This design was run with modified .lib files in place of the original ASAP7 PDK's. Gate delays, capacitances and power were changed (see the excerpt below), so these are not the results of the original ASAP7. The PDK's .lef, .gds and wire RC files are unchanged.

$ cat src/rtl/scancode_pkg.sv
// Shared constants and types for the PS/2 set-2 to SAM keyboard matrix decoder.
// Prefix bytes, decoder states and hotkey ids live here so keymaps can be swapped freely.
package scancode_pkg;

    localparam logic [7:0] SC_EXT      = 8'hE0;
    localparam logic [7:0] SC_REL      = 8'hF0;
    localparam logic [7:0] SC_PAUSE    = 8'hE1;
    localparam logic [7:0] SC_BAT_OK   = 8'hAA;
    localparam logic [7:0] SC_BAT_FAIL = 8'hFC;
    localparam logic [7:0] SC_ERR0     = 8'h00;
    localparam logic [7:0] SC_ERRF     = 8'hFF;

    // Bytes that follow E1 in the Pause make sequence
    localparam logic [2:0] PAUSE_SKIP  = 3'd7;

    typedef enum logic [2:0] {
        ST_IDLE,
        ST_EXT,
        ST_REL,
        ST_EXTREL,
        ST_SKIP
    } scan_state_e;

    typedef enum logic [1:0] {
        SP_NONE,
        SP_DEL_EXT,
        SP_F5,
        SP_BKSP
    } special_e;

    // Self-test result or keyboard error: the keyboard's own state is unknown afterwards
    function automatic logic is_clear_code(input logic [7:0] b);
        return (b == SC_BAT_OK) || (b == SC_BAT_FAIL) || (b == SC_ERR0) || (b == SC_ERRF);
    endfunction

endpackage

$ cat src/rtl/sam_keymap.sv
// SAM Coupe layout: maps {ext, set-2 scancode} to a matrix position and hotkey id.
// Purely combinational; a different machine layout replaces only this file.
module sam_keymap
    import scancode_pkg::*;
(
    input  logic [8:0] code,
    output logic       hit,
    output logic [3:0] row,
    output logic [2:0] col,
    output special_e   special
);

    function automatic logic [7:0] rc(input int r, input int c);
        return {1'b1, r[3:0], c[2:0]};
    endfunction

    logic [7:0] m;

    always_comb begin
        m       = 8'h00;
        special = SP_NONE;
        case (code)
            // row 0: shift Z X C V F1 F2 F3 (both shifts share the one bit)
            9'h012: m = rc(0, 0);
            9'h059: m = rc(0, 0);
            9'h01A: m = rc(0, 1);
            9'h022: m = rc(0, 2);
            9'h021: m = rc(0, 3);
            9'h02A: m = rc(0, 4);
            9'h005: m = rc(0, 5);
            9'h006: m = rc(0, 6);
            9'h004: m = rc(0, 7);
            // row 1: A S D F G F4 (F5 is an NMI hotkey, not a matrix key) F6
            9'h01C: m = rc(1, 0);
            9'h01B: m = rc(1, 1);
            9'h023: m = rc(1, 2);
            9'h02B: m = rc(1, 3);
            9'h034: m = rc(1, 4);
            9'h00C: m = rc(1, 5);
            9'h003: special = SP_F5;
            9'h00B: m = rc(1, 7);
            // row 2: Q W E R T F7 F8 F9
            9'h015: m = rc(2, 0);
            9'h01D: m = rc(2, 1);
            9'h024: m = rc(2, 2);
            9'h02D: m = rc(2, 3);
            9'h02C: m = rc(2, 4);
            9'h083: m = rc(2, 5);
            9'h00A: m = rc(2, 6);
            9'h001: m = rc(2, 7);
            // row 3: 1 2 3 4 5 Esc Tab Caps
            9'h016: m = rc(3, 0);
            9'h01E: m = rc(3, 1);
            9'h026: m = rc(3, 2);
            9'h025: m = rc(3, 3);
            9'h02E: m = rc(3, 4);
            9'h076: m = rc(3, 5);
            9'h00D: m = rc(3, 6);
            9'h058: m = rc(3, 7);
            // row 4: 0 9 8 7 6 - + Delete
            9'h045: m = rc(4, 0);
            9'h046: m = rc(4, 1);
            9'h03E: m = rc(4, 2);
            9'h03D: m = rc(4, 3);
            9'h036: m = rc(4, 4);
            9'h04E: m = rc(4, 5);
            9'h055: m = rc(4, 6);
            9'h066: begin m = rc(4, 7); special = SP_BKSP; end
            // row 5: P O I U Y = " F0
            9'h04D: m = rc(5, 0);
            9'h044: m = rc(5, 1);
            9'h043: m = rc(5, 2);
            9'h03C: m = rc(5, 3);
            9'h035: m = rc(5, 4);
            9'h054: m = rc(5, 5);
            9'h05B: m = rc(5, 6);
            9'h009: m = rc(5, 7);
            // row 6: Return L K J H ; : Edit
            9'h05A: m = rc(6, 0);
            9'h04B: m = rc(6, 1);
            9'h042: m = rc(6, 2);
            9'h03B: m = rc(6, 3);
            9'h033: m = rc(6, 4);
            9'h04C: m = rc(6, 5);
            9'h052: m = rc(6, 6);
            9'h170: m = rc(6, 7);
            // row 7: Space Symbol M N B , . Inv
            9'h029: m = rc(7, 0);
            9'h011: m = rc(7, 1);
            9'h111: m = rc(7, 1);
            9'h03A: m = rc(7, 2);
            9'h031: m = rc(7, 3);
            9'h032: m = rc(7, 4);
            9'h041: m = rc(7, 5);
            9'h049: m = rc(7, 6);
            9'h00E: m = rc(7, 7);
            // row 8: Ctrl and the cursor keys
            9'h014: m = rc(8, 0);
            9'h114: m = rc(8, 0);
            9'h175: m = rc(8, 1);
            9'h172: m = rc(8, 2);
            9'h16B: m = rc(8, 3);
            9'h174: m = rc(8, 4);
            // extended Delete only feeds the reset hotkey
            9'h171: special = SP_DEL_EXT;
            default: m = 8'h00;
        endcase
    end

    assign hit = m[7];
    assign row = m[6:3];
    assign col = m[2:0];

endmodule

$ cat src/rtl/scancode_to_matrix_sync.sv
// Single-clock PS/2 set-2 decoder maintaining the SAM key matrix and hotkey reset pulses.
// Bytes arrive as one-cycle strobes; matrix, hotkey state and pulses are all registered.
module scancode_to_matrix_sync
    import scancode_pkg::*;
#(
    parameter int                   ROWS      = 9,
    parameter int                   COLS      = 8,
    parameter int                   PULSE_W   = 16,
    parameter logic [PULSE_W-1:0]   PULSE_LEN = 16'd50000
) (
    input  logic            clk,
    input  logic            rst_n,
    input  logic            scan_valid,
    input  logic [7:0]      scan,
    input  logic [ROWS-1:0] sam_row,
    output logic [COLS-1:0] sam_col,
    output logic            user_reset,
    output logic            master_reset,
    output logic            user_nmi,
    output logic            matrix_clear
);

    scan_state_e state_q, state_d;
    logic [2:0]  skip_q, skip_d;
    logic        key_evt, key_make, clear_evt, ext_cur;

    logic        kb_hit;
    logic [3:0]  kb_row;
    logic [2:0]  kb_col;
    special_e    kb_special;

    logic [ROWS-1:0][COLS-1:0] matrix_q;
    logic        f5_q, del_ext_q;

    // The extension flag is a property of the prefix state, so lookup runs every cycle
    assign ext_cur = (state_q == ST_EXT) || (state_q == ST_EXTREL);

    sam_keymap u_keymap (
        .code    ({ext_cur, scan}),
        .hit     (kb_hit),
        .row     (kb_row),
        .col     (kb_col),
        .special (kb_special)
    );

    always_ff @(posedge clk or negedge rst_n) begin
        if (!rst_n) begin
            state_q <= ST_IDLE;
            skip_q  <= 3'd0;
        end else begin
            state_q <= state_d;
            skip_q  <= skip_d;
        end
    end

    always_comb begin
        state_d   = state_q;
        skip_d    = skip_q;
        key_evt   = 1'b0;
        key_make  = 1'b0;
        clear_evt = 1'b0;
        if (scan_valid) begin
            case (state_q)
                ST_IDLE: begin
                    if (is_clear_code(scan)) begin
                        clear_evt = 1'b1;
                    end else if (scan == SC_EXT) begin
                        state_d = ST_EXT;
                    end else if (scan == SC_REL) begin
                        state_d = ST_REL;
                    end else if (scan == SC_PAUSE) begin
                        state_d = ST_SKIP;
                        skip_d  = PAUSE_SKIP;
                    end else begin
                        key_evt  = 1'b1;
                        key_make = 1'b1;
                    end
                end
                ST_EXT: begin
                    if (scan == SC_REL) begin
                        state_d = ST_EXTREL;
                    end else begin
                        key_evt  = 1'b1;
                        key_make = 1'b1;
                        state_d  = ST_IDLE;
                    end
                end
                ST_REL, ST_EXTREL: begin
                    key_evt = 1'b1;
                    state_d = ST_IDLE;
                end
                ST_SKIP: begin
                    skip_d = skip_q - 3'd1;
                    if (skip_q <= 3'd1) state_d = ST_IDLE;
                end
                default: state_d = ST_IDLE;
            endcase
        end
    end

    always_ff @(posedge clk or negedge rst_n) begin
        if (!rst_n) begin
            matrix_q     <= '0;
            f5_q         <= 1'b0;
            del_ext_q    <= 1'b0;
            matrix_clear <= 1'b0;
        end else begin
            matrix_clear <= clear_evt;
            if (clear_evt) begin
                matrix_q  <= '0;
                f5_q      <= 1'b0;
                del_ext_q <= 1'b0;
            end else if (key_evt) begin
                // Extended 12/59 (Print Screen fake shifts) have no keymap entry and drop here
                if (kb_hit && (32'(kb_row) < ROWS) && (32'(kb_col) < COLS))
                    matrix_q[kb_row][kb_col] <= key_make;
                if (kb_special == SP_F5)      f5_q      <= key_make;
                if (kb_special == SP_DEL_EXT) del_ext_q <= key_make;
            end
        end
    end

    // Several rows may be selected; a pressed key in any of them pulls its column low
    always_comb begin
        sam_col = '1;
        for (int r = 0; r < ROWS; r++)
            if (!sam_row[r]) sam_col = sam_col & ~matrix_q[r];
    end

    logic       ctrl, alt, bksp;
    logic [2:0] combo, combo_q, pulse_n;

    assign ctrl  = matrix_q[8][0];
    assign alt   = matrix_q[7][1];
    assign bksp  = matrix_q[4][7];
    assign combo = {f5_q, ctrl & alt & bksp, ctrl & alt & del_ext_q};

    always_ff @(posedge clk or negedge rst_n) begin
        if (!rst_n) combo_q <= 3'b000;
        else        combo_q <= combo;
    end

    for (genvar i = 0; i < 3; i++) begin : g_pulse
        logic [PULSE_W-1:0] cnt;
        // Only a fresh press (re)loads; holding the combo lets the count run out
        always_ff @(posedge clk or negedge rst_n) begin
            if (!rst_n)                       cnt <= '0;
            else if (combo[i] && !combo_q[i]) cnt <= PULSE_LEN;
            else if (cnt != '0)               cnt <= cnt - 1'b1;
        end
        assign pulse_n[i] = (cnt == '0);
    end

    assign user_reset   = pulse_n[0];
    assign master_reset = pulse_n[1];
    assign user_nmi     = pulse_n[2];

endmodule

$ cat config.mk
export PLATFORM = asap7
export DESIGN_NAME = scancode_to_matrix_sync
export DESIGN_NICKNAME = d
export VERILOG_FILES = /design/src/rtl/scancode_pkg.sv /design/src/rtl/sam_keymap.sv /design/src/rtl/scancode_to_matrix_sync.sv
export SDC_FILE = /design/constraint.sdc
export NUM_CORES = 1
export LEC_CHECK = 0
export BUFFER_PORTS_ARGS = -buffer_cell BUFx3_ASAP7_75t_R
export CAP_MARGIN = 20
export CORE_MARGIN = 2
export CORE_UTILIZATION = 40
export CORNER = WC
export DETAILED_ROUTE_END_ITERATION = 8
export PLACE_DENSITY = 0.69
export RECOVER_POWER = 25
export SKIP_CTS_REPAIR_TIMING = 1
export SYNTH_ARGS = -nofsm -noshare
export SYNTH_HDL_FRONTEND = slang
export SYNTH_SLANG_ARGS = --single-unit
export TNS_END_PERCENT = 100
export WC_NLDM_LIB_FILES = /design/modified/asap7sc7p5t_AO_RVT_SS_nldm_211120.lib /design/modified/asap7sc7p5t_INVBUF_RVT_SS_nldm_220122.lib /design/modified/asap7sc7p5t_OA_RVT_SS_nldm_211120.lib /design/modified/asap7sc7p5t_SIMPLE_RVT_SS_nldm_211120.lib /design/modified/asap7sc7p5t_SEQ_RVT_SS_nldm_220123.lib
$ cat constraint.sdc
# times in ps, capacitances in fF
create_clock -name clk -period 450 [get_ports clk]
set_input_delay 67.5 -clock clk [delete_from_list [all_inputs] [get_ports clk]]
set_output_delay 67.5 -clock clk [all_outputs]
set_load 1 [all_outputs]
$ cat asap7_excerpts/config.mk
# From asap7/config.mk (excerpt)
# A value set with ?= is a default, which the design's own settings replace.
export DONT_USE_CELLS          = *x1p*_ASAP7* *xp*_ASAP7*
export DONT_USE_CELLS          += SDF* ICG*
export PLACE_DENSITY ?= 0.60
export MIN_ROUTING_LAYER       ?= M2
export MIN_CLK_ROUTING_LAYER   ?= M4
export MAX_ROUTING_LAYER       ?= M7
$ cat asap7_excerpts/tech.lef
# From asap7/lef/asap7_tech_1x_201209.lef (excerpt)
LAYER M1
  TYPE ROUTING ;
  DIRECTION VERTICAL ;
  PITCH 0.036 ;
  WIDTH 0.018 ;
END M1
LAYER M2
  TYPE ROUTING ;
  DIRECTION HORIZONTAL ;
  WIDTH 0.018 ;
  PITCH 0.045 0.036 ;
END M2
LAYER M3
  TYPE ROUTING ;
  DIRECTION VERTICAL ;
  PITCH 0.036 ;
  WIDTH 0.018 ;
END M3
LAYER M4
  TYPE ROUTING ;
  DIRECTION HORIZONTAL ;
  PITCH 0.048 ;
  WIDTH 0.024 ;
END M4
LAYER M5
  TYPE ROUTING ;
  DIRECTION VERTICAL ;
  PITCH 0.048 ;
  WIDTH 0.024 ;
END M5
LAYER M6
  TYPE ROUTING ;
  DIRECTION HORIZONTAL ;
  PITCH 0.064 ;
  WIDTH 0.032 ;
END M6
LAYER M7
  TYPE ROUTING ;
  DIRECTION VERTICAL ;
  PITCH 0.064 ;
  WIDTH 0.032 ;
  TYPE ROUTING ;
  DIRECTION VERTICAL ;
END M7
# From asap7/lef/asap7sc7p5t_28_R_1x_220121a.lef (excerpt)
SITE asap7sc7p5t
  CLASS CORE ;
  SIZE 0.054 BY 0.270 ;
END asap7sc7p5t
$ cat asap7_excerpts/setRC.tcl
# From asap7/setRC.tcl (excerpt)
# Resistance in kohm and capacitance in fF, per um of wire. Final timing uses extracted values instead.
set_layer_rc -layer M2 -resistance 4.62311E-02 -capacitance 1.84542E-01
set_layer_rc -layer M3 -resistance 3.63251E-02 -capacitance 1.53955E-01
set_layer_rc -layer M4 -resistance 2.03083E-02 -capacitance 1.89434E-01
set_layer_rc -layer M5 -resistance 1.93005E-02 -capacitance 1.71593E-01
set_layer_rc -layer M6 -resistance 1.18619E-02 -capacitance 1.76146E-01
set_layer_rc -layer M7 -resistance 1.25311E-02 -capacitance 1.47030E-01
set_wire_rc -signal -resistance 3.23151E-02 -capacitance 1.73323E-01
set_wire_rc -clock -resistance 5.13971E-02 -capacitance 1.44549E-01
$ cat asap7_excerpts/modified/cells.lib
/* Modified .lib (not the original ASAP7 values) */
/* An excerpt, not the whole library; the values are the modified ones that the flow read. It holds,
   for a selection of cell families, the type with the most instances after synthesis of run 1. It
   also covers part of the worst setup path after synthesis of run 1. Delay tables are given for
   some arcs of that path, cut to the rows and columns near its slews and loads. Of an arc's
   conditions, only those that set its delay on the path are kept. Further tables are examples, with
   their first few index points only. Units and nominal conditions, the same in each file, are given
   once. Other cells, attributes and tables are omitted. */
/* /design/modified/asap7sc7p5t_AO_RVT_SS_nldm_211120.lib (modified) */
library (asap7sc7p5t_AO_RVT_SS_nldm_211120) {
  delay_model : table_lookup;
  capacitive_load_unit (1,ff);
  leakage_power_unit : "1pW";
  time_unit : "1ps";
  voltage_unit : "1V";
  input_threshold_pct_fall : 50;
  input_threshold_pct_rise : 50;
  nom_voltage : 0.63;
  output_threshold_pct_fall : 50;
  output_threshold_pct_rise : 50;
  slew_lower_threshold_pct_fall : 10;
  slew_lower_threshold_pct_rise : 10;
  slew_upper_threshold_pct_fall : 90;
  slew_upper_threshold_pct_rise : 90;
  lu_table_template (delay_template_7x7_x1) {
    variable_1 : input_net_transition;
    variable_2 : total_output_net_capacitance;
  }
  power_lut_template (power_template_7x7_x1) {
    variable_1 : input_transition_time;
    variable_2 : total_output_net_capacitance;
  }
  cell (AO21x1_ASAP7_75t_R) {
    area : 0.08748;
    leakage_power () {
      value : 1707.26;
    }
    pin (Y) {
      direction : output;
      function : "(A1 * A2) + (B)";
      max_capacitance : 46.08;
      timing () {
        related_pin : "A1";
        timing_sense : positive_unate;
        timing_type : combinational;
        cell_rise (delay_template_7x7_x1) {
          index_1 ("5, 10, 20");
          index_2 ("0.72, 1.44");
          values ( \
            "20.1149, 24.3952", \
            "21.1443, 25.4271", \
            "23.1352, 27.3901" \
          );
        }
      }
      internal_power () {
        related_pin : "B";
        when : "(!A1 * !A2)";
        rise_power (power_template_7x7_x1) {
          index_1 ("5, 10, 20");
          index_2 ("0.72, 1.44, 2.88");
          values ( \
            "0.0809161, 0.0835705, 0.0855991", \
            "0.0785722, 0.0813293, 0.0835496", \
            "0.0742627, 0.0767022, 0.0794646" \
          );
        }
      }
    }
    pin (A1) {
      direction : input;
      capacitance : 0.704873;
    }
    pin (A2) {
      direction : input;
      capacitance : 0.723705;
    }
    pin (B) {
      direction : input;
      capacitance : 0.724923;
    }
  }
}
/* /design/modified/asap7sc7p5t_INVBUF_RVT_SS_nldm_220122.lib (modified) */
library (asap7sc7p5t_INVBUF_RVT_SS_nldm_211120) {
  lu_table_template (delay_template_7x7_x1) {
    variable_1 : input_net_transition;
    variable_2 : total_output_net_capacitance;
  }
  cell (BUFx2_ASAP7_75t_R) {
    area : 0.0729;
    leakage_power () {
      value : 1452.14;
    }
    pin (Y) {
      direction : output;
      function : "A";
      max_capacitance : 92.16;
    }
    pin (A) {
      direction : input;
      capacitance : 0.47611;
    }
  }
  cell (BUFx3_ASAP7_75t_R) {
    area : 0.08748;
    pin (Y) {
      direction : output;
      function : "A";
      max_capacitance : 92.16;
      timing () {
        related_pin : "A";
        timing_sense : positive_unate;
        timing_type : combinational;
        cell_fall (delay_template_7x7_x1) {
          index_1 ("10, 20");
          index_2 ("2.88, 5.76, 11.52");
          values ( \
            "32.5022, 38.6501, 49.5418", \
            "36.4892, 42.6521, 53.5529" \
          );
        }
      }
    }
    pin (A) {
      direction : input;
      capacitance : 0.552445;
    }
  }
  cell (INVx1_ASAP7_75t_R) {
    area : 0.04374;
    leakage_power () {
      value : 1018.31;
    }
    pin (Y) {
      direction : output;
      function : "!A";
      max_capacitance : 46.08;
      timing () {
        related_pin : "A";
        timing_sense : negative_unate;
        timing_type : combinational;
        cell_rise (delay_template_7x7_x1) {
          index_1 ("5, 10");
          index_2 ("0.72, 1.44, 2.88");
          values ( \
            "6.2597, 9.21268, 15.0436", \
            "7.37447, 10.3478, 16.1854" \
          );
        }
      }
    }
    pin (A) {
      direction : input;
      capacitance : 0.613492;
    }
  }
}
/* /design/modified/asap7sc7p5t_OA_RVT_SS_nldm_211120.lib (modified) */
library (asap7sc7p5t_OA_RVT_SS_nldm_211120) {
  lu_table_template (delay_template_7x7_x1) {
    variable_1 : input_net_transition;
    variable_2 : total_output_net_capacitance;
  }
  cell (OA22x2_ASAP7_75t_R) {
    area : 0.1458;
    leakage_power () {
      value : 1916.89;
    }
    pin (Y) {
      direction : output;
      function : "(A1 * B1) + (A1 * B2) + (A2 * B1) + (A2 * B2)";
      max_capacitance : 92.16;
      timing () {
        related_pin : "A1";
        timing_sense : positive_unate;
        timing_type : combinational;
        cell_rise (delay_template_7x7_x1) {
          index_1 ("5, 10, 20");
          index_2 ("1.44, 2.88, 5.76");
          values ( \
            "18.6431, 22.0828, 28.0817", \
            "19.5495, 23.0026, 28.9917", \
            "21.5544, 25.0004, 30.9857" \
          );
        }
      }
    }
    pin (A1) {
      direction : input;
      capacitance : 0.485289;
    }
    pin (A2) {
      direction : input;
      capacitance : 0.521913;
    }
    pin (B1) {
      direction : input;
      capacitance : 0.44232;
    }
    pin (B2) {
      direction : input;
      capacitance : 0.492806;
    }
  }
}
/* /design/modified/asap7sc7p5t_SIMPLE_RVT_SS_nldm_211120.lib (modified) */
library (asap7sc7p5t_SIMPLE_RVT_SS_nldm_211120) {
  lu_table_template (delay_template_7x7_x1) {
    variable_1 : input_net_transition;
    variable_2 : total_output_net_capacitance;
  }
  power_lut_template (power_template_7x7_x1) {
    variable_1 : input_transition_time;
    variable_2 : total_output_net_capacitance;
  }
  cell (AND2x2_ASAP7_75t_R) {
    area : 0.08748;
    leakage_power () {
      value : 2755.32;
    }
    pin (Y) {
      direction : output;
      function : "(A * B)";
      max_capacitance : 92.16;
      internal_power () {
        related_pin : "B";
        rise_power (power_template_7x7_x1) {
          index_1 ("5, 10, 20");
          index_2 ("1.44, 2.88, 5.76");
          values ( \
            "0.174948, 0.182571, 0.189341", \
            "0.172809, 0.179927, 0.186882", \
            "0.168335, 0.174927, 0.181494" \
          );
        }
      }
    }
    pin (A) {
      direction : input;
      capacitance : 0.57727;
    }
    pin (B) {
      direction : input;
      capacitance : 0.632601;
    }
  }
  cell (AND4x1_ASAP7_75t_R) {
    area : 0.10206;
    pin (Y) {
      direction : output;
      function : "(A * B * C * D)";
      max_capacitance : 46.08;
      timing () {
        related_pin : "A";
        timing_sense : positive_unate;
        timing_type : combinational;
        cell_rise (delay_template_7x7_x1) {
          index_1 ("40, 80, 160, 320");
          index_2 ("1.44, 2.88, 5.76, 11.52");
          values ( \
            "53.1541, 63.7059, 82.7768, 118.974", \
            "62.8014, 73.6084, 92.7656, 129.001", \
            "76.6774, 87.6325, 106.881, 143.903", \
            "97.4995, 108.819, 128.307, 164.978" \
          );
        }
      }
    }
    pin (A) {
      direction : input;
      capacitance : 0.713449;
    }
    pin (B) {
      direction : input;
      capacitance : 0.659114;
    }
    pin (C) {
      direction : input;
      capacitance : 0.654429;
    }
    pin (D) {
      direction : input;
      capacitance : 0.67916;
    }
  }
  cell (NAND2x1_ASAP7_75t_R) {
    area : 0.08748;
    leakage_power () {
      value : 1336.07;
    }
    pin (Y) {
      direction : output;
      function : "(!A) + (!B)";
      max_capacitance : 46.08;
      timing () {
        related_pin : "B";
        timing_sense : negative_unate;
        timing_type : combinational;
        cell_rise (delay_template_7x7_x1) {
          index_1 ("5, 10, 20");
          index_2 ("0.72, 1.44, 2.88");
          values ( \
            "7.67213, 10.7077, 16.5477", \
            "8.65588, 11.7262, 17.585", \
            "10.8798, 13.8382, 19.7575" \
          );
        }
      }
    }
    pin (A) {
      direction : input;
      capacitance : 1.01739;
    }
    pin (B) {
      direction : input;
      capacitance : 1.01689;
    }
  }
  cell (NOR2x1_ASAP7_75t_R) {
    area : 0.08748;
    leakage_power () {
      value : 1866.49;
    }
    pin (Y) {
      direction : output;
      function : "(!A * !B)";
      max_capacitance : 46.08;
      timing () {
        related_pin : "A";
        timing_sense : negative_unate;
        timing_type : combinational;
        cell_rise (delay_template_7x7_x1) {
          index_1 ("5, 10, 20");
          index_2 ("0.72, 1.44, 2.88");
          values ( \
            "12.1319, 16.1775, 24.1803", \
            "13.5518, 17.6274, 25.6632", \
            "16.0099, 20.116, 28.2006" \
          );
        }
      }
    }
    pin (A) {
      direction : input;
      capacitance : 1.19406;
    }
    pin (B) {
      direction : input;
      capacitance : 1.21368;
    }
  }
  cell (OR3x1_ASAP7_75t_R) {
    area : 0.08748;
    leakage_power () {
      value : 1838.66;
    }
    pin (Y) {
      direction : output;
      function : "(A) + (B) + (C)";
      max_capacitance : 46.08;
      timing () {
        related_pin : "A";
        timing_sense : positive_unate;
        timing_type : combinational;
        cell_rise (delay_template_7x7_x1) {
          index_1 ("5, 10, 20");
          index_2 ("0.72, 1.44, 2.88");
          values ( \
            "17.7107, 22.1975, 30.7951", \
            "19.3163, 23.8251, 32.4632", \
            "22.5183, 27.0032, 35.5431" \
          );
        }
      }
    }
    pin (A) {
      direction : input;
      capacitance : 0.653523;
    }
    pin (B) {
      direction : input;
      capacitance : 0.607975;
    }
    pin (C) {
      direction : input;
      capacitance : 0.608595;
    }
  }
  cell (TIEHIx1_ASAP7_75t_R) {
    area : 0.04374;
    leakage_power () {
      value : 1.44451;
    }
    pin (H) {
      direction : output;
      function : "1";
    }
  }
  cell (XNOR2x2_ASAP7_75t_R) {
    area : 0.16038;
    leakage_power () {
      value : 4985.54;
    }
    pin (Y) {
      direction : output;
      function : "(A * B) + (!A * !B)";
      max_capacitance : 92.16;
    }
    pin (A) {
      direction : input;
      capacitance : 0.929257;
    }
    pin (B) {
      direction : input;
      capacitance : 0.884555;
    }
  }
  cell (XOR2x2_ASAP7_75t_R) {
    area : 0.16038;
    pin (Y) {
      direction : output;
      function : "(A * !B) + (!A * B)";
      max_capacitance : 92.16;
      timing () {
        related_pin : "B";
        timing_sense : positive_unate;
        timing_type : combinational;
        when : "!A";
        cell_fall (delay_template_7x7_x1) {
          index_1 ("5, 10, 20, 40");
          index_2 ("1.44, 2.88");
          values ( \
            "35.6606, 40.6076", \
            "36.8548, 41.8091", \
            "38.9747, 43.9299", \
            "43.4482, 48.4162" \
          );
        }
      }
    }
    pin (A) {
      direction : input;
      capacitance : 0.872673;
    }
    pin (B) {
      direction : input;
      capacitance : 0.928191;
    }
  }
}
/* /design/modified/asap7sc7p5t_SEQ_RVT_SS_nldm_220123.lib (modified) */
library (asap7sc7p5t_SEQ_RVT_SS_nldm_220123) {
  lu_table_template (delay_template_7x7) {
    variable_1 : input_net_transition;
    variable_2 : total_output_net_capacitance;
  }
  power_lut_template (passive_power_template_7x1) {
    variable_1 : input_transition_time;
  }
  cell (DFFASRHQNx1_ASAP7_75t_R) {
    area : 0.37908;
    leakage_power () {
      value : 4404.83;
    }
    pin (QN) {
      direction : output;
      function : "IQN";
      max_capacitance : 46.08;
      timing () {
        related_pin : "CLK";
        timing_sense : non_unate;
        timing_type : rising_edge;
        cell_rise (delay_template_7x7) {
          index_1 ("5, 10");
          index_2 ("2.88, 5.76");
          values ( \
            "101.876, 125.306", \
            "103.821, 127.251" \
          );
        }
      }
    }
    pin (CLK) {
      direction : input;
      capacitance : 0.525118;
      internal_power () {
        when : "(!D * !RESETN * !SETN * !QN)";
        rise_power (passive_power_template_7x1) {
          index_1 ("5, 10");
          values ( \
            "0.191041, 0.189626" \
          );
        }
      }
    }
    pin (D) {
      direction : input;
      capacitance : 0.638651;
    }
    pin (RESETN) {
      direction : input;
      capacitance : 0.85187;
    }
    pin (SETN) {
      direction : input;
      capacitance : 1.24196;
    }
    ff (IQN,IQNN) {
      clear : "!SETN";
      clocked_on : "CLK";
      next_state : "!D";
      preset : "!RESETN";
    }
  }
}
The following results are with the modified .lib, not the original.
The excerpt's cells in the synthesized netlist of run 1.
Cells by type: DFFASRHQNx1 (number 128, area of all instances 48.522 um^2); AND2x2 (number 80, area of all instances 6.998 um^2); AO21x1 (number 61, area of all instances 5.336 um^2); NAND2x1 (number 50, area of all instances 4.374 um^2); NOR2x1 (number 50, area of all instances 4.374 um^2); INVx1 (number 33, area of all instances 1.443 um^2); AND4x1 (number 28, area of all instances 2.858 um^2); BUFx2 (number 27, area of all instances 1.968 um^2); OA22x2 (number 24, area of all instances 3.499 um^2); OR3x1 (number 13, area of all instances 1.137 um^2); XNOR2x2 (number 11, area of all instances 1.764 um^2); BUFx3 (number 7, area of all instances 0.612 um^2); XOR2x2 (number 6, area of all instances 0.962 um^2); TIEHIx1 (number 1, area of all instances 0.044 um^2); other types (31) (number 245, area of all instances 30.808 um^2); total (number 764, area of all instances 114.701 um^2).

Worst setup path after synthesis of run 1, arc by arc. Ideal clock, no wire load.

Kind: reg2reg. Clock arrival at the launching flip-flop: 0.0 ps.

Arcs: DFFASRHQNx1 (arc CLK->QN, edges rise->rise, input slew 0.0 ps, fanout 5, load 4.23 fF, cell delay 110.9 ps); AND4x1 (arc A->Y, edges rise->rise, input slew 84.3 ps, fanout 6, load 4.33 fF, cell delay 84.0 ps); AND5x1 (arc B->Y, edges rise->rise, input slew 71.0 ps, fanout 5, load 4.89 fF, cell delay 93.4 ps); NAND3x1 (arc C->Y, edges rise->fall, input slew 80.7 ps, fanout 2, load 1.19 fF, cell delay 16.9 ps); BUFx3 (arc A->Y, edges fall->fall, input slew 19.5 ps, fanout 10, load 7.32 fF, cell delay 45.4 ps); AND3x1 (arc C->Y, edges fall->fall, input slew 34.2 ps, fanout 4, load 2.68 fF, cell delay 41.4 ps); AND2x2 (arc B->Y, edges fall->fall, input slew 31.3 ps, fanout 1, load 0.92 fF, cell delay 35.0 ps); XOR2x2 (arc B->Y, edges fall->fall, input slew 14.5 ps, fanout 1, load 1.02 fF, cell delay 36.3 ps); NAND2x1 (arc B->Y, edges fall->rise, input slew 15.7 ps, fanout 1, load 0.64 fF, cell delay 9.6 ps).

Arrival: 472.9 ps. Required time: 413.2 ps. Setup slack: -59.7 ps.

The following results are with the modified .lib, not the original.
==> impl_results.md, run 1 <==
* Area contributors post-synth: DFFASRHQNx1 42%, AND2x2 6.1%, AOI211x1 5.8%, AND3x1 4.8%, AO21x1 4.7%
* N_diodes at 0
* Wire length on M2 at 940 um
* R2R Setup Slk at -35 ps
* CP Cell Sequence: AND5x2 -> AND5x2 -> BUFx6f -> AND2x4 -> AND4x1 -> BUFx3
* PnR worst setup slack at -119 ps
* Period utilization at 127%
* Worst Reg-to-Reg Cells at 8
* Critical Path AT at approximately 500 ps
* Hold EP: matrix_q[6]
* Slowest stage cell, crit path: DFFASRHQNx1
* Failing checks: negative setup slack
* H-Tree Depth at 4
* Post-route ant nets at 0
* Sequential-to-total area share from yosys stat at between 40% and 50%
* Vias per cell at 7.25
* Leakage at about 1700 nW
* Routed wire length at 2.59 mm
* Power density cells at around 8600 nW/um^2
* Min cycle time layout at about 570 ps
* Worst hold stages at 4
* Worst path required time at roughly 380 ps
* Setup Skew at around 9.8 ps
* Total congestion overflow at 0
* HPWL after DPL at 1.83 mm
* Startpoint of the worst hold path: scan[5]
* Final Max Slew Viols at 0
* Worst path max stage delay at slightly above 100 ps
* Clock Tree Root: BUFx4
* Share of cells above drive strength 1 at about two fifths
* Total GRT Usage at under 10%
* Max Cap Viol at 0
* R2r endpoint: g_pulse[2].cnt[2]
* Proportion of netlist area held by the largest area contributor at ~42%
* Initial DRC Count at between 150 and 200
* Post-synth cell types at 45
* WL M3 at between 1 and 1.5 mm
* CP startpoint kind: flop
* Syn Inst Count at approximately 760
* DIE AREA at between 400 and 500 um^2
* Slew @ Worst Pin at roughly 250 ps
* Max clock buf depth at 2
* Dominant cell type by area after synthesis: DFFASRHQNx1
* M4 Routed Length at between 200 and 300 um
* Critical Path Most Common Cell: AND5x2
* Die Height at 20.9 um
* Setup Viol. Count Final at 18
* GP Congestion at between 0.5 and 0.6
* Num ports at 32
* Worst slew margin at 21.3%
* Max VDD drop at 0.00280 V
* Crit path capture type: output port
* Ys Warns at 1
* Reg2reg start: g_pulse[2].cnt[1]
* Die extent in x at roughly 21 um
* Worst hold path class: in -> reg
* Setup TNS at -542 ps
* Setup CP Type: reg -> out
* Worst Path Max Fanout at 3
* Routed wire length per instance at about 2.2 um
* Final hold violation count at 0
* CTS tree: built
* IO Port Bufs at 31
* Vias in the first global route at 7523
* Initial Util at 40.7%
* Worst-Skew Late Latency at 137 ps
* # rows at 62
* Syn avg cell area at between 0.15 and 0.2 um^2
* Status: finished, violations left
* Synthesized cell area at about 110 um^2
* Global-route wire length before repair at roughly 4.0 mm
* Routed vias at about 8500
* FF+latch count, synth at 128
* Post-route DRC at 0
* Power Total at about 1.2 mW
* Total clock sinks at between 100 and 150
* FMAX at between 1500 and 2000 MHz
* Final cell utilization of the core at approximately 51%
* RSZ-0062 raised after global routing: yes
* Core ar. at approximately 280 um^2
* Fin nets at between 1000 and 1500
* Num CTS Buffers at 17
* Initial DRT Pass Iterations at 4
* CTS clk-pin slew, worst paths at 31 ps
* Largest net degree at the start of global routing at between 50 and 60
* P&R area growth vs syn at 25.5%
==> layout make-up <==
cell class	count	area, um^2
multi-input cells	548	60.4
clock buffers	21	4.51
inverters	34	1.59
well taps	124	3.62
fillers	1385	138
tie cells	128	5.60
clock inverters	11	2.25
repair buffers	179	17.5
flip-flops and latches	128	48.5
==> layout by cell type, fill, tap and decap left out, types with 13 or more instances in the layout <==
cell / n
BUFx3: 141
DFFASRHQNx1: 128
TIEHIx1: 128
AND2x2: 77
AO21x1: 61
AND3x1: 60
NOR2x1: 50
NAND2x1: 49
AOI211x1: 38
INVx1: 30
BUFx6f: 27
AND4x1: 25
OA22x2: 24
AO22x1: 18
OA21x2: 17
BUFx10: 17
OR3x1: 13
AOI21x1: 13
==> metal layers <==
| metal | track usage [%] | part of all wire, % |
|---|---|---|
| M2 | 16.2 | 36 |
| M6 | 0 | 0 |
| M4 | 1.71 | 9.8 |
| M5 | 1.26 | 1.4 |
| M7 | 0 | 0 |
| M3 | 14.8 | 53 |
==> how the worst max path moves through the flow <==
| stage | from | end | slack [ps] | cells after the start |
|---|---|---|---|---|
| after CTS | g_pulse[2].cnt[8] | user_nmi | -129 | 6 |
| final | g_pulse[2].cnt[1] | user_nmi | -119 | 6 |
| after global routing | g_pulse[2].cnt[1] | user_nmi | -135 | 6 |
| after global placement | scan[5] | matrix_q[0] | -1 | 8 |
| after detailed placement | scan[4] | matrix_q[4] | -2 | 9 |
| after floorplan | g_pulse[2].cnt[0] | g_pulse[2].cnt[4] | -40 | 9 |
==> cells in the mapped netlist, drive strengths merged <==
cell type and instances:
OA22 24, AND5 14, OAI21 3, OR2 8
OA31 2, AO211 2, NOR2 52, NOR3 3
AOI22 1, BUF 54, NAND2 51, AOI211 38
XNOR2 12, AO221 1, OA21 17, NAND3 3
XOR2 6, OA211 12, INV 34, AND2 81
AND3 64, AOI21 13, AND4 30, OA222 6
AO21 61, AO32 6, TIEHI 1, OR4 4
DFFASRHQN 128, OR5 2, OR3 13, AO22 18
==> through the flow <==
step	hold WS (ps)	cells	setup slack [ps]	instance area [um^2]
floorplan	37.8	891	-40.3	121
global placement	86.9	1105	-0.951	133
detailed placement	88.9	1105	-2.40	133
CTS	-54.8	1137	-129	140
global route	10.3	1173	-135	144
finish	16.2	1173	-119	144
==> sequential cells by signal, indices dropped and copies added (netlist names) <==
register	count
alt	1
bksp	1
combo_q	3
ctrl	1
del_ext_q	1
f5_q	1
g_pulse.cnt	48
matrix_clear	1
matrix_q	65
skip_q	3
state_q	3
==> power breakdown <==
part / internal, mW / switching, mW / total, mW
combinational: 0.260 / 0.231 / 0.492
sequential: 0.357 / 0.0804 / 0.437
clock: 0.162 / 0.140 / 0.302
total: 0.778 / 0.452 / 1.23
==> worst max-delay path: cells and delay by family (launching register included) <==
| family | cells | cell delay [ps] |
|---|---|---|
| flip-flops | 1 | 102 |
| buffers and inverters | 2 | 61 |
| AND/OR/NAND/NOR | 4 | 201 |
==> cells by family (layout without fill, tap and decap cells) <==
logic type,count (synthesis),after routing,share of synthesized area (%)
compound gates,204,204,22.5
xor+xnor,18,18,2.53
buf+inv,88,245,5.94
flops,128,128,42.3
other cells,1,128,0.0381
simple gates,325,326,26.7
Note: power is estimated with default switching activity, not from simulation.
==> inputs of run 2 (changes only) <==
==> constraint.sdc (replaced) <==
# times in ps, capacitances in fF
create_clock -name clk -period 450 [get_ports clk]
set_input_delay 45 -clock clk [delete_from_list [all_inputs] [get_ports clk]]
set_output_delay 45 -clock clk [all_outputs]
set_load 1 [all_outputs]
The following results are with the modified .lib, not the original.
==> impl_results.md, run 2 (same netlist as run 1, synthesis figures left out) <==
* Status: finished, violations left (unchanged)
* Failing checks: max-slew violations, negative setup slack (was negative setup slack)
* CP Cell Sequence: AND5x2 -> AND5x2 -> BUFx6f -> AND2x4 -> AND4x1 -> BUFx3 (unchanged)
* Period utilization at 119% (was 127%)
* Initial DRC Count at 243 (was 188)
* Wire length on M2 at 937 um (was 940 um)
* Startpoint of the worst hold path: scan[4] (was scan[5])
* WL M3 at 1.32 mm (was 1.36 mm)
* Total GRT Usage at 6.98% (was 7.00%)
* Leakage at 1670 nW (was 1740 nW)
* Int Pwr at 0.806 mW (was 0.778 mW)
* Initial DRT Pass Iterations at 3 (was 4)
* Num CTS Buffers at 17 (unchanged)
* CP startpoint kind: flop (unchanged)
* Routed vias at 8405 (was 8499)
* NetSw at 0.428 mW (was 0.452 mW)
* H-Tree Depth at 4 (unchanged)
* Min cycle time layout at 537 ps (was 569 ps)
* Worst hold stages at 4 (unchanged)
* Worst path max stage delay at 101 ps (was 102 ps)
* Final Max Slew Viols at 55 (was 0)
* P&R area growth vs syn at 22.9% (was 25.5%)
* # rows at 62 (unchanged)
* Critical Path Stages at 6 (unchanged)
* Fill cells at 1389 (was 1385)
* Vias in the first global route at 7492 (was 7523)
* Top Registers: matrix_q (65), g_pulse.cnt (48) (unchanged)
* Slowest stage cell, crit path: DFFASRHQNx1 (unchanged)
* Final Cell Area at 141 um^2 (was 144 um^2)
* Vias per cell at 7.30 (was 7.25)
* Worst-Skew Late Latency at 136 ps (was 137 ps)
* FMAX at 1860 MHz (was 1760 MHz)
* Crit path capture type: output port (unchanged)
* Num ports at 32 (unchanged)
* Max reg flops at 65 (unchanged)
* Power Total at 1.24 mW (was 1.23 mW)
* Clock power share at 26.3% (was 24.6%)
* Worst slew margin at -64.8% (was 21.3%)
* Cell family with most CP delay: simple AND/OR/NAND/NOR gates (unchanged)
* Share of cells above drive strength 1 at 37.0% (was 38.5%)
* PnR worst setup slack at -86.6 ps (was -119 ps)
* Routed wire length at 2.52 mm (was 2.59 mm)
* Clock Tree Root: BUFx4 (unchanged)
* R2r endpoint: g_pulse[2].cnt[10] (was g_pulse[2].cnt[2])
* IO Port Bufs at 31 (unchanged)
* Total clock sinks at 128 (unchanged)
* Die extent in x at 20.9 um (unchanged)
* Top reg by flops: matrix_q (unchanged)
* Cell Area, Placed at 131 um^2 (was 133 um^2)
* Total congestion overflow at 0 (unchanged)
* Reg2reg start: g_pulse[2].cnt[4] (was g_pulse[2].cnt[1])
* Critical Path AT at 492 ps (was 502 ps)
* Setup Viol. Count Final at 18 (unchanged)
* Setup Skew at 8.63 ps (was 9.84 ps)
* Global-route wire length before repair at 3.91 mm (was 3.95 mm)
* Commonest non-fill, non-tap cells in the layout: 128 x DFFASRHQNx1, 128 x TIEHIx1, 123 x BUFx3 (was 141 x BUFx3, 128 x DFFASRHQNx1, 128 x TIEHIx1)
* Max Cap Viol at 0 (unchanged)
* GP Congestion at 0.583 (was 0.572)
* Fin nets at 1036 (was 1056)
* CTS clk-pin slew, worst paths at 26 ps (was 31 ps)
* Die Height at 20.9 um (unchanged)
* Hold EP: matrix_q[21] (was matrix_q[6])
* N_diodes at 0 (unchanged)
* Post-route ant nets at 0 (unchanged)
* CTS tree: built (unchanged)
* Combinational power share at 38.5% (was 39.9%)
* HPWL after DPL at 1.82 mm (was 1.83 mm)
* Max clock buf depth at 2 (unchanged)
* Power density cells at 8760 nW/um^2 (was 8550 nW/um^2)
* Worst Path Max Fanout at 3 (unchanged)
* Critical Path Most Common Cell: AND5x2 (unchanged)
* Max VDD drop at 0.00278 V (was 0.00280 V)
* Worst path bufs/invs at 2 (unchanged)
* Final hold violation count at 0 (unchanged)
* Largest net degree at the start of global routing at 59 (was 52)
* M4 Routed Length at 209 um (was 253 um)
* Seq pwr share at 35.3% (was 35.5%)
* R2R Setup Slk at -29 ps (was -35 ps)
* Routed wire length per instance at 2.19 um (was 2.21 um)
* Core ar. at 282 um^2 (unchanged)
* Switching Fraction at 34.6% (was 36.7%)
* Worst hold path class: in -> reg (unchanged)
* Post-route DRC at 0 (unchanged)
* Setup CP Type: reg -> out (unchanged)
* Final cell utilization of the core at 50.0% (was 51.1%)
* Worst Reg-to-Reg Cells at 8 (unchanged)
* Slew @ Worst Pin at 527 ps (was 252 ps)
* RSZ-0062 raised after global routing: yes (unchanged)
* Worst path required time at 405 ps (was 383 ps)
* Initial Util at 40.7% (unchanged)
* DIE AREA at 438 um^2 (unchanged)
-- run 2: cell count changes in the layout (fill, tap and decap cells not counted), moves of 2 or more --
cell / change
BUFx2: +9
CKINVDCx5p33: -4
BUFx3: -18
INVx3: +2
BUFx6f: -7
BUFx24: +3
INVx5: -3
-- run 2: worst max path at each step --
| stage | to | slack, ps | startpoint |
|---|---|---|---|
| 2_1_floorplan | g_pulse[2].cnt[4] | -40 | g_pulse[2].cnt[0] |
| 3_3_place_gp | g_pulse[2].cnt[10] | 8 | g_pulse[2].cnt[8] |
| 3_5_place_dp | g_pulse[2].cnt[10] | 2 | g_pulse[2].cnt[4] |
| 4_1_cts | user_nmi | -125 | g_pulse[2].cnt[4] |
| 5_1_grt | user_nmi | -107 | g_pulse[2].cnt[4] |
| 6_report | user_nmi | -87 | g_pulse[2].cnt[4] |
-- run 2: final cells by class --
| type | instances | area (um^2) | share of cell area [%] |
|---|---|---|---|
| multi-input combinational | 547 | 60.3 | 42.7 |
| sequential | 128 | 48.5 | 34.4 |
| timing repair buffer | 160 | 15.0 | 10.6 |
| clock buffer | 25 | 5.96 | 4.23 |
| tie | 128 | 5.60 | 3.97 |
| tap | 124 | 3.62 | 2.56 |
| inverter | 34 | 1.57 | 1.12 |
| clock inverter | 5 | 0.481 | 0.341 |
-- run 2: power by group through the flow --
stage | combinational [mW] | clock, mW | sequential [mW]
4_1_cts | 0.464 | 0.327 | 0.436
3_5_place_dp | 0.463 | 0 | 0.440
3_3_place_gp | 0.457 | 0 | 0.439
5_1_grt | 0.499 | 0.337 | 0.442
2_1_floorplan | 0.376 | 0 | 0.444
6_report | 0.475 | 0.325 | 0.436
-- run 2: metrics by stage --
| step | std cells | TNS (ps) | hold slack [ps] | worst slack, ps |
|---|---|---|---|---|
| 2_1_floorplan | 891 | -364 | 15.3 | -40.3 |
| 3_3_place_gp | 1082 | 0 | 70.5 | 7.62 |
| 3_5_place_dp | 1082 | 0 | 70.1 | 1.56 |
| 4_1_cts | 1112 | -280 | -79.2 | -125 |
| 5_1_grt | 1151 | -689 | 0.344 | -107 |
| 6_report | 1151 | -431 | 8.06 | -86.6 |
-- run 2: worst reg2reg max path, stage by stage, from the launching register on --
cell         delay [ps]
DFFASRHQNx1         101
AND5x2               69
AND5x2               53
BUFx3                32
AND4x2               61
NAND2x2              22
AND2x2               41
XNOR2x2              38
AND2x2               27
-- run 2: per-layer routing --
layer	part of all wire (%)	vias to the layer above	track usage [%]
M4	8.3	50	1.74
M6	0	0	0
M7	0	-	0
M1	-	3119	-
M5	2.3	2	1.69
M3	52	463	14.7
M2	37	4771	15.8
==> inputs of run 3 (changes only) <==
Settings changed: SETUP_SLACK_MARGIN set to 30.0.
The following results are with the modified .lib, not the original.
==> impl_results.md, run 3 (same netlist as run 1, synthesis figures left out) <==
* Status: finished, violations left (unchanged)
* Failing checks: max-slew violations, negative setup slack (unchanged)
* Period utilization at 120% (was 119%)
* Routed vias at 8716 (was 8405)
* Critical Path AT at 494 ps (was 492 ps)
* Power density cells at 8530 nW/um^2 (was 8760 nW/um^2)
* Max VDD drop at 0.00331 V (was 0.00278 V)
* Worst slew margin at -61.0% (was -64.8%)
* Setup Viol. Count Final at 18 (unchanged)
* Final Cell Area at 148 um^2 (was 141 um^2)
* Worst Reg-to-Reg Cells at 9 (was 8)
* Vias per cell at 7.25 (was 7.30)
* R2r endpoint: g_pulse[1].cnt[2] (was g_pulse[2].cnt[10])
* Max reg flops at 65 (unchanged)
* Num CTS Buffers at 17 (unchanged)
* Share of cells above drive strength 1 at 40.8% (was 37.0%)
* Worst path bufs/invs at 2 (unchanged)
* PnR worst setup slack at -89.1 ps (was -86.6 ps)
* CP Cell Sequence: AND4x2 -> AND5x2 -> BUFx6f -> AND2x4 -> AND4x1 -> BUFx3 (was AND5x2 -> AND5x2 -> BUFx6f -> AND2x4 -> AND4x1 -> BUFx3)
* Worst path required time at 405 ps (about the same)
* Startpoint of the worst hold path: scan[7] (was scan[4])
* Hold EP: state_q[0] (was matrix_q[21])
* FMAX at 1860 MHz (about the same)
* Worst hold path class: in -> reg (unchanged)
* Num ports at 32 (unchanged)
* Routed wire length per instance at 2.24 um (was 2.19 um)
* Post-route ant nets at 0 (unchanged)
* R2R Setup Slk at -26 ps (was -29 ps)
* Initial DRC Count at 187 (was 243)
* Commonest non-fill, non-tap cells in the layout: 154 x BUFx3, 128 x DFFASRHQNx1, 128 x TIEHIx1 (was 128 x DFFASRHQNx1, 128 x TIEHIx1, 123 x BUFx3)
* Top reg by flops: matrix_q (unchanged)
* Initial DRT Pass Iterations at 4 (was 3)
* Routed wire length at 2.70 mm (was 2.52 mm)
* Post-route DRC at 0 (unchanged)
* Initial Util at 40.7% (unchanged)
* Total congestion overflow at 0 (unchanged)
* Global-route wire length before repair at 3.94 mm (was 3.91 mm)
* Final hold violation count at 0 (unchanged)
* Max clock buf depth at 2 (unchanged)
* P&R area growth vs syn at 29.0% (was 22.9%)
* GP Congestion at 0.588 (was 0.583)
* HPWL after DPL at 1.83 mm (was 1.82 mm)
* Total GRT Usage at 7.06% (was 6.98%)
* Worst path max stage delay at 98 ps (was 101 ps)
* Max Cap Viol at 0 (unchanged)
* N_diodes at 0 (unchanged)
* Cell family with most CP delay: simple AND/OR/NAND/NOR gates (unchanged)
* Die extent in x at 20.9 um (unchanged)
* IO Port Bufs at 31 (unchanged)
* Final Max Slew Viols at 57 (was 55)
* Worst Path Max Fanout at 4 (was 3)
* Slew @ Worst Pin at 515 ps (was 527 ps)
* Die Height at 20.9 um (unchanged)
* Slowest stage cell, crit path: DFFASRHQNx1 (unchanged)
* Min cycle time layout at 539 ps (was 537 ps)
* DIE AREA at 438 um^2 (unchanged)
* Top Registers: matrix_q (65), g_pulse.cnt (48) (unchanged)
* Total clock sinks at 128 (unchanged)
* Reg2reg start: g_pulse[1].cnt[4] (was g_pulse[2].cnt[4])
* Most common cell after layout, fill and taps aside: BUFx3
* Seq. cell area at 48.5 um^2 (unchanged)
* Fill cells at 1331 (was 1389)
* CP startpoint kind: flop (unchanged)
* Core ar. at 282 um^2 (unchanged)
* CTS tree: built (unchanged)
* Setup CP Type: reg -> out (unchanged)
* Worst hold stages at 4 (unchanged)
* # rows at 62 (unchanged)
* Cell Area, Placed at 132 um^2 (was 131 um^2)
* CTS clk-pin slew, worst paths at 27 ps (was 26 ps)
* Clock Tree Root: BUFx4 (unchanged)
* Setup WS pre-CTS at -14.4 ps (was 1.56 ps)
* Multi-input gate area at 61.4 um^2 (was 60.3 um^2)
* Setup Skew at 8.82 ps (was 8.63 ps)
* Worst-Skew Late Latency at 138 ps (was 136 ps)
* Leakage at 1850 nW (was 1670 nW)
* H-Tree Depth at 4 (unchanged)
* RSZ-0062 raised after global routing: yes (unchanged)
* Vias in the first global route at 7550 (was 7492)
* Largest net degree at the start of global routing at 60 (was 59)
* Crit path capture type: output port (unchanged)
* Fin nets at 1085 (was 1036)
run 3: worst max path at each step:
stage | slack [ps] | to | start | cells after the start
after floorplan | -40 | g_pulse[2].cnt[4] | g_pulse[2].cnt[0] | 9
final | -89 | user_nmi | g_pulse[2].cnt[8] | 6
after global placement | -9 | g_pulse[1].cnt[8] | g_pulse[1].cnt[4] | 9
after CTS | -124 | user_nmi | g_pulse[2].cnt[4] | 6
after detailed placement | -14 | g_pulse[1].cnt[8] | g_pulse[1].cnt[4] | 9
after global routing | -110 | user_nmi | g_pulse[2].cnt[4] | 6
run 3: area by class of cell:
type / instances / area share, %
Clock buffer: 22 / 2.91
Clock inverter: 10 / 0.995
Inverter: 34 / 1.07
Multi-Input combinational cell: 549 / 41.5
Sequential cell: 128 / 32.8
Tap cell: 124 / 2.44
Tie cell: 128 / 3.78
Timing Repair Buffer: 207 / 14.6
run 3: stage by stage:
stage                     utilization [%]  total power [mW]  setup TNS (ps)  instances  hold WS (ps)
after floorplan                         -             0.827            -363        891          15.3
after global placement               46.9             0.898           -16.2       1092          74.5
after detailed placement             46.9             0.904           -27.8       1092          76.3
after CTS                            48.9              1.19            -340       1124         -77.3
after global routing                 52.5              1.30            -714       1202         0.136
final                                52.5              1.26            -432       1202          6.64
run 3: worst reg2reg max path, stage delays in order (launching register included):
cell and delay [ps]:
DFFASRHQNx1 95, AND5x1 71, AND5x2 67, AND3x4 46, NAND2x2 14, BUFx3 34, BUFx6f 27, AND3x1 28
XNOR2x2 40, AND2x2 27
run 3: metal layers:
layer | track usage [%] | routed length, um | share of wire, %
M4 | 2.40 | 287 | 11
M7 | 0 | 0 | 0
M2 | 15.5 | 948 | 35
M6 | 0 | 0 | 0
M5 | 1.68 | 69 | 2.6
M3 | 14.7 | 1390 | 52
run 3: where the power goes:
part / switching [mW] / internal (mW) / leakage, nW / total (mW)
registers: 0.0795 / 0.357 / 369 / 0.437
logic: 0.246 / 0.294 / 1380 / 0.542
clock network: 0.132 / 0.151 / 94.6 / 0.283
total: 0.458 / 0.802 / 1850 / 1.26
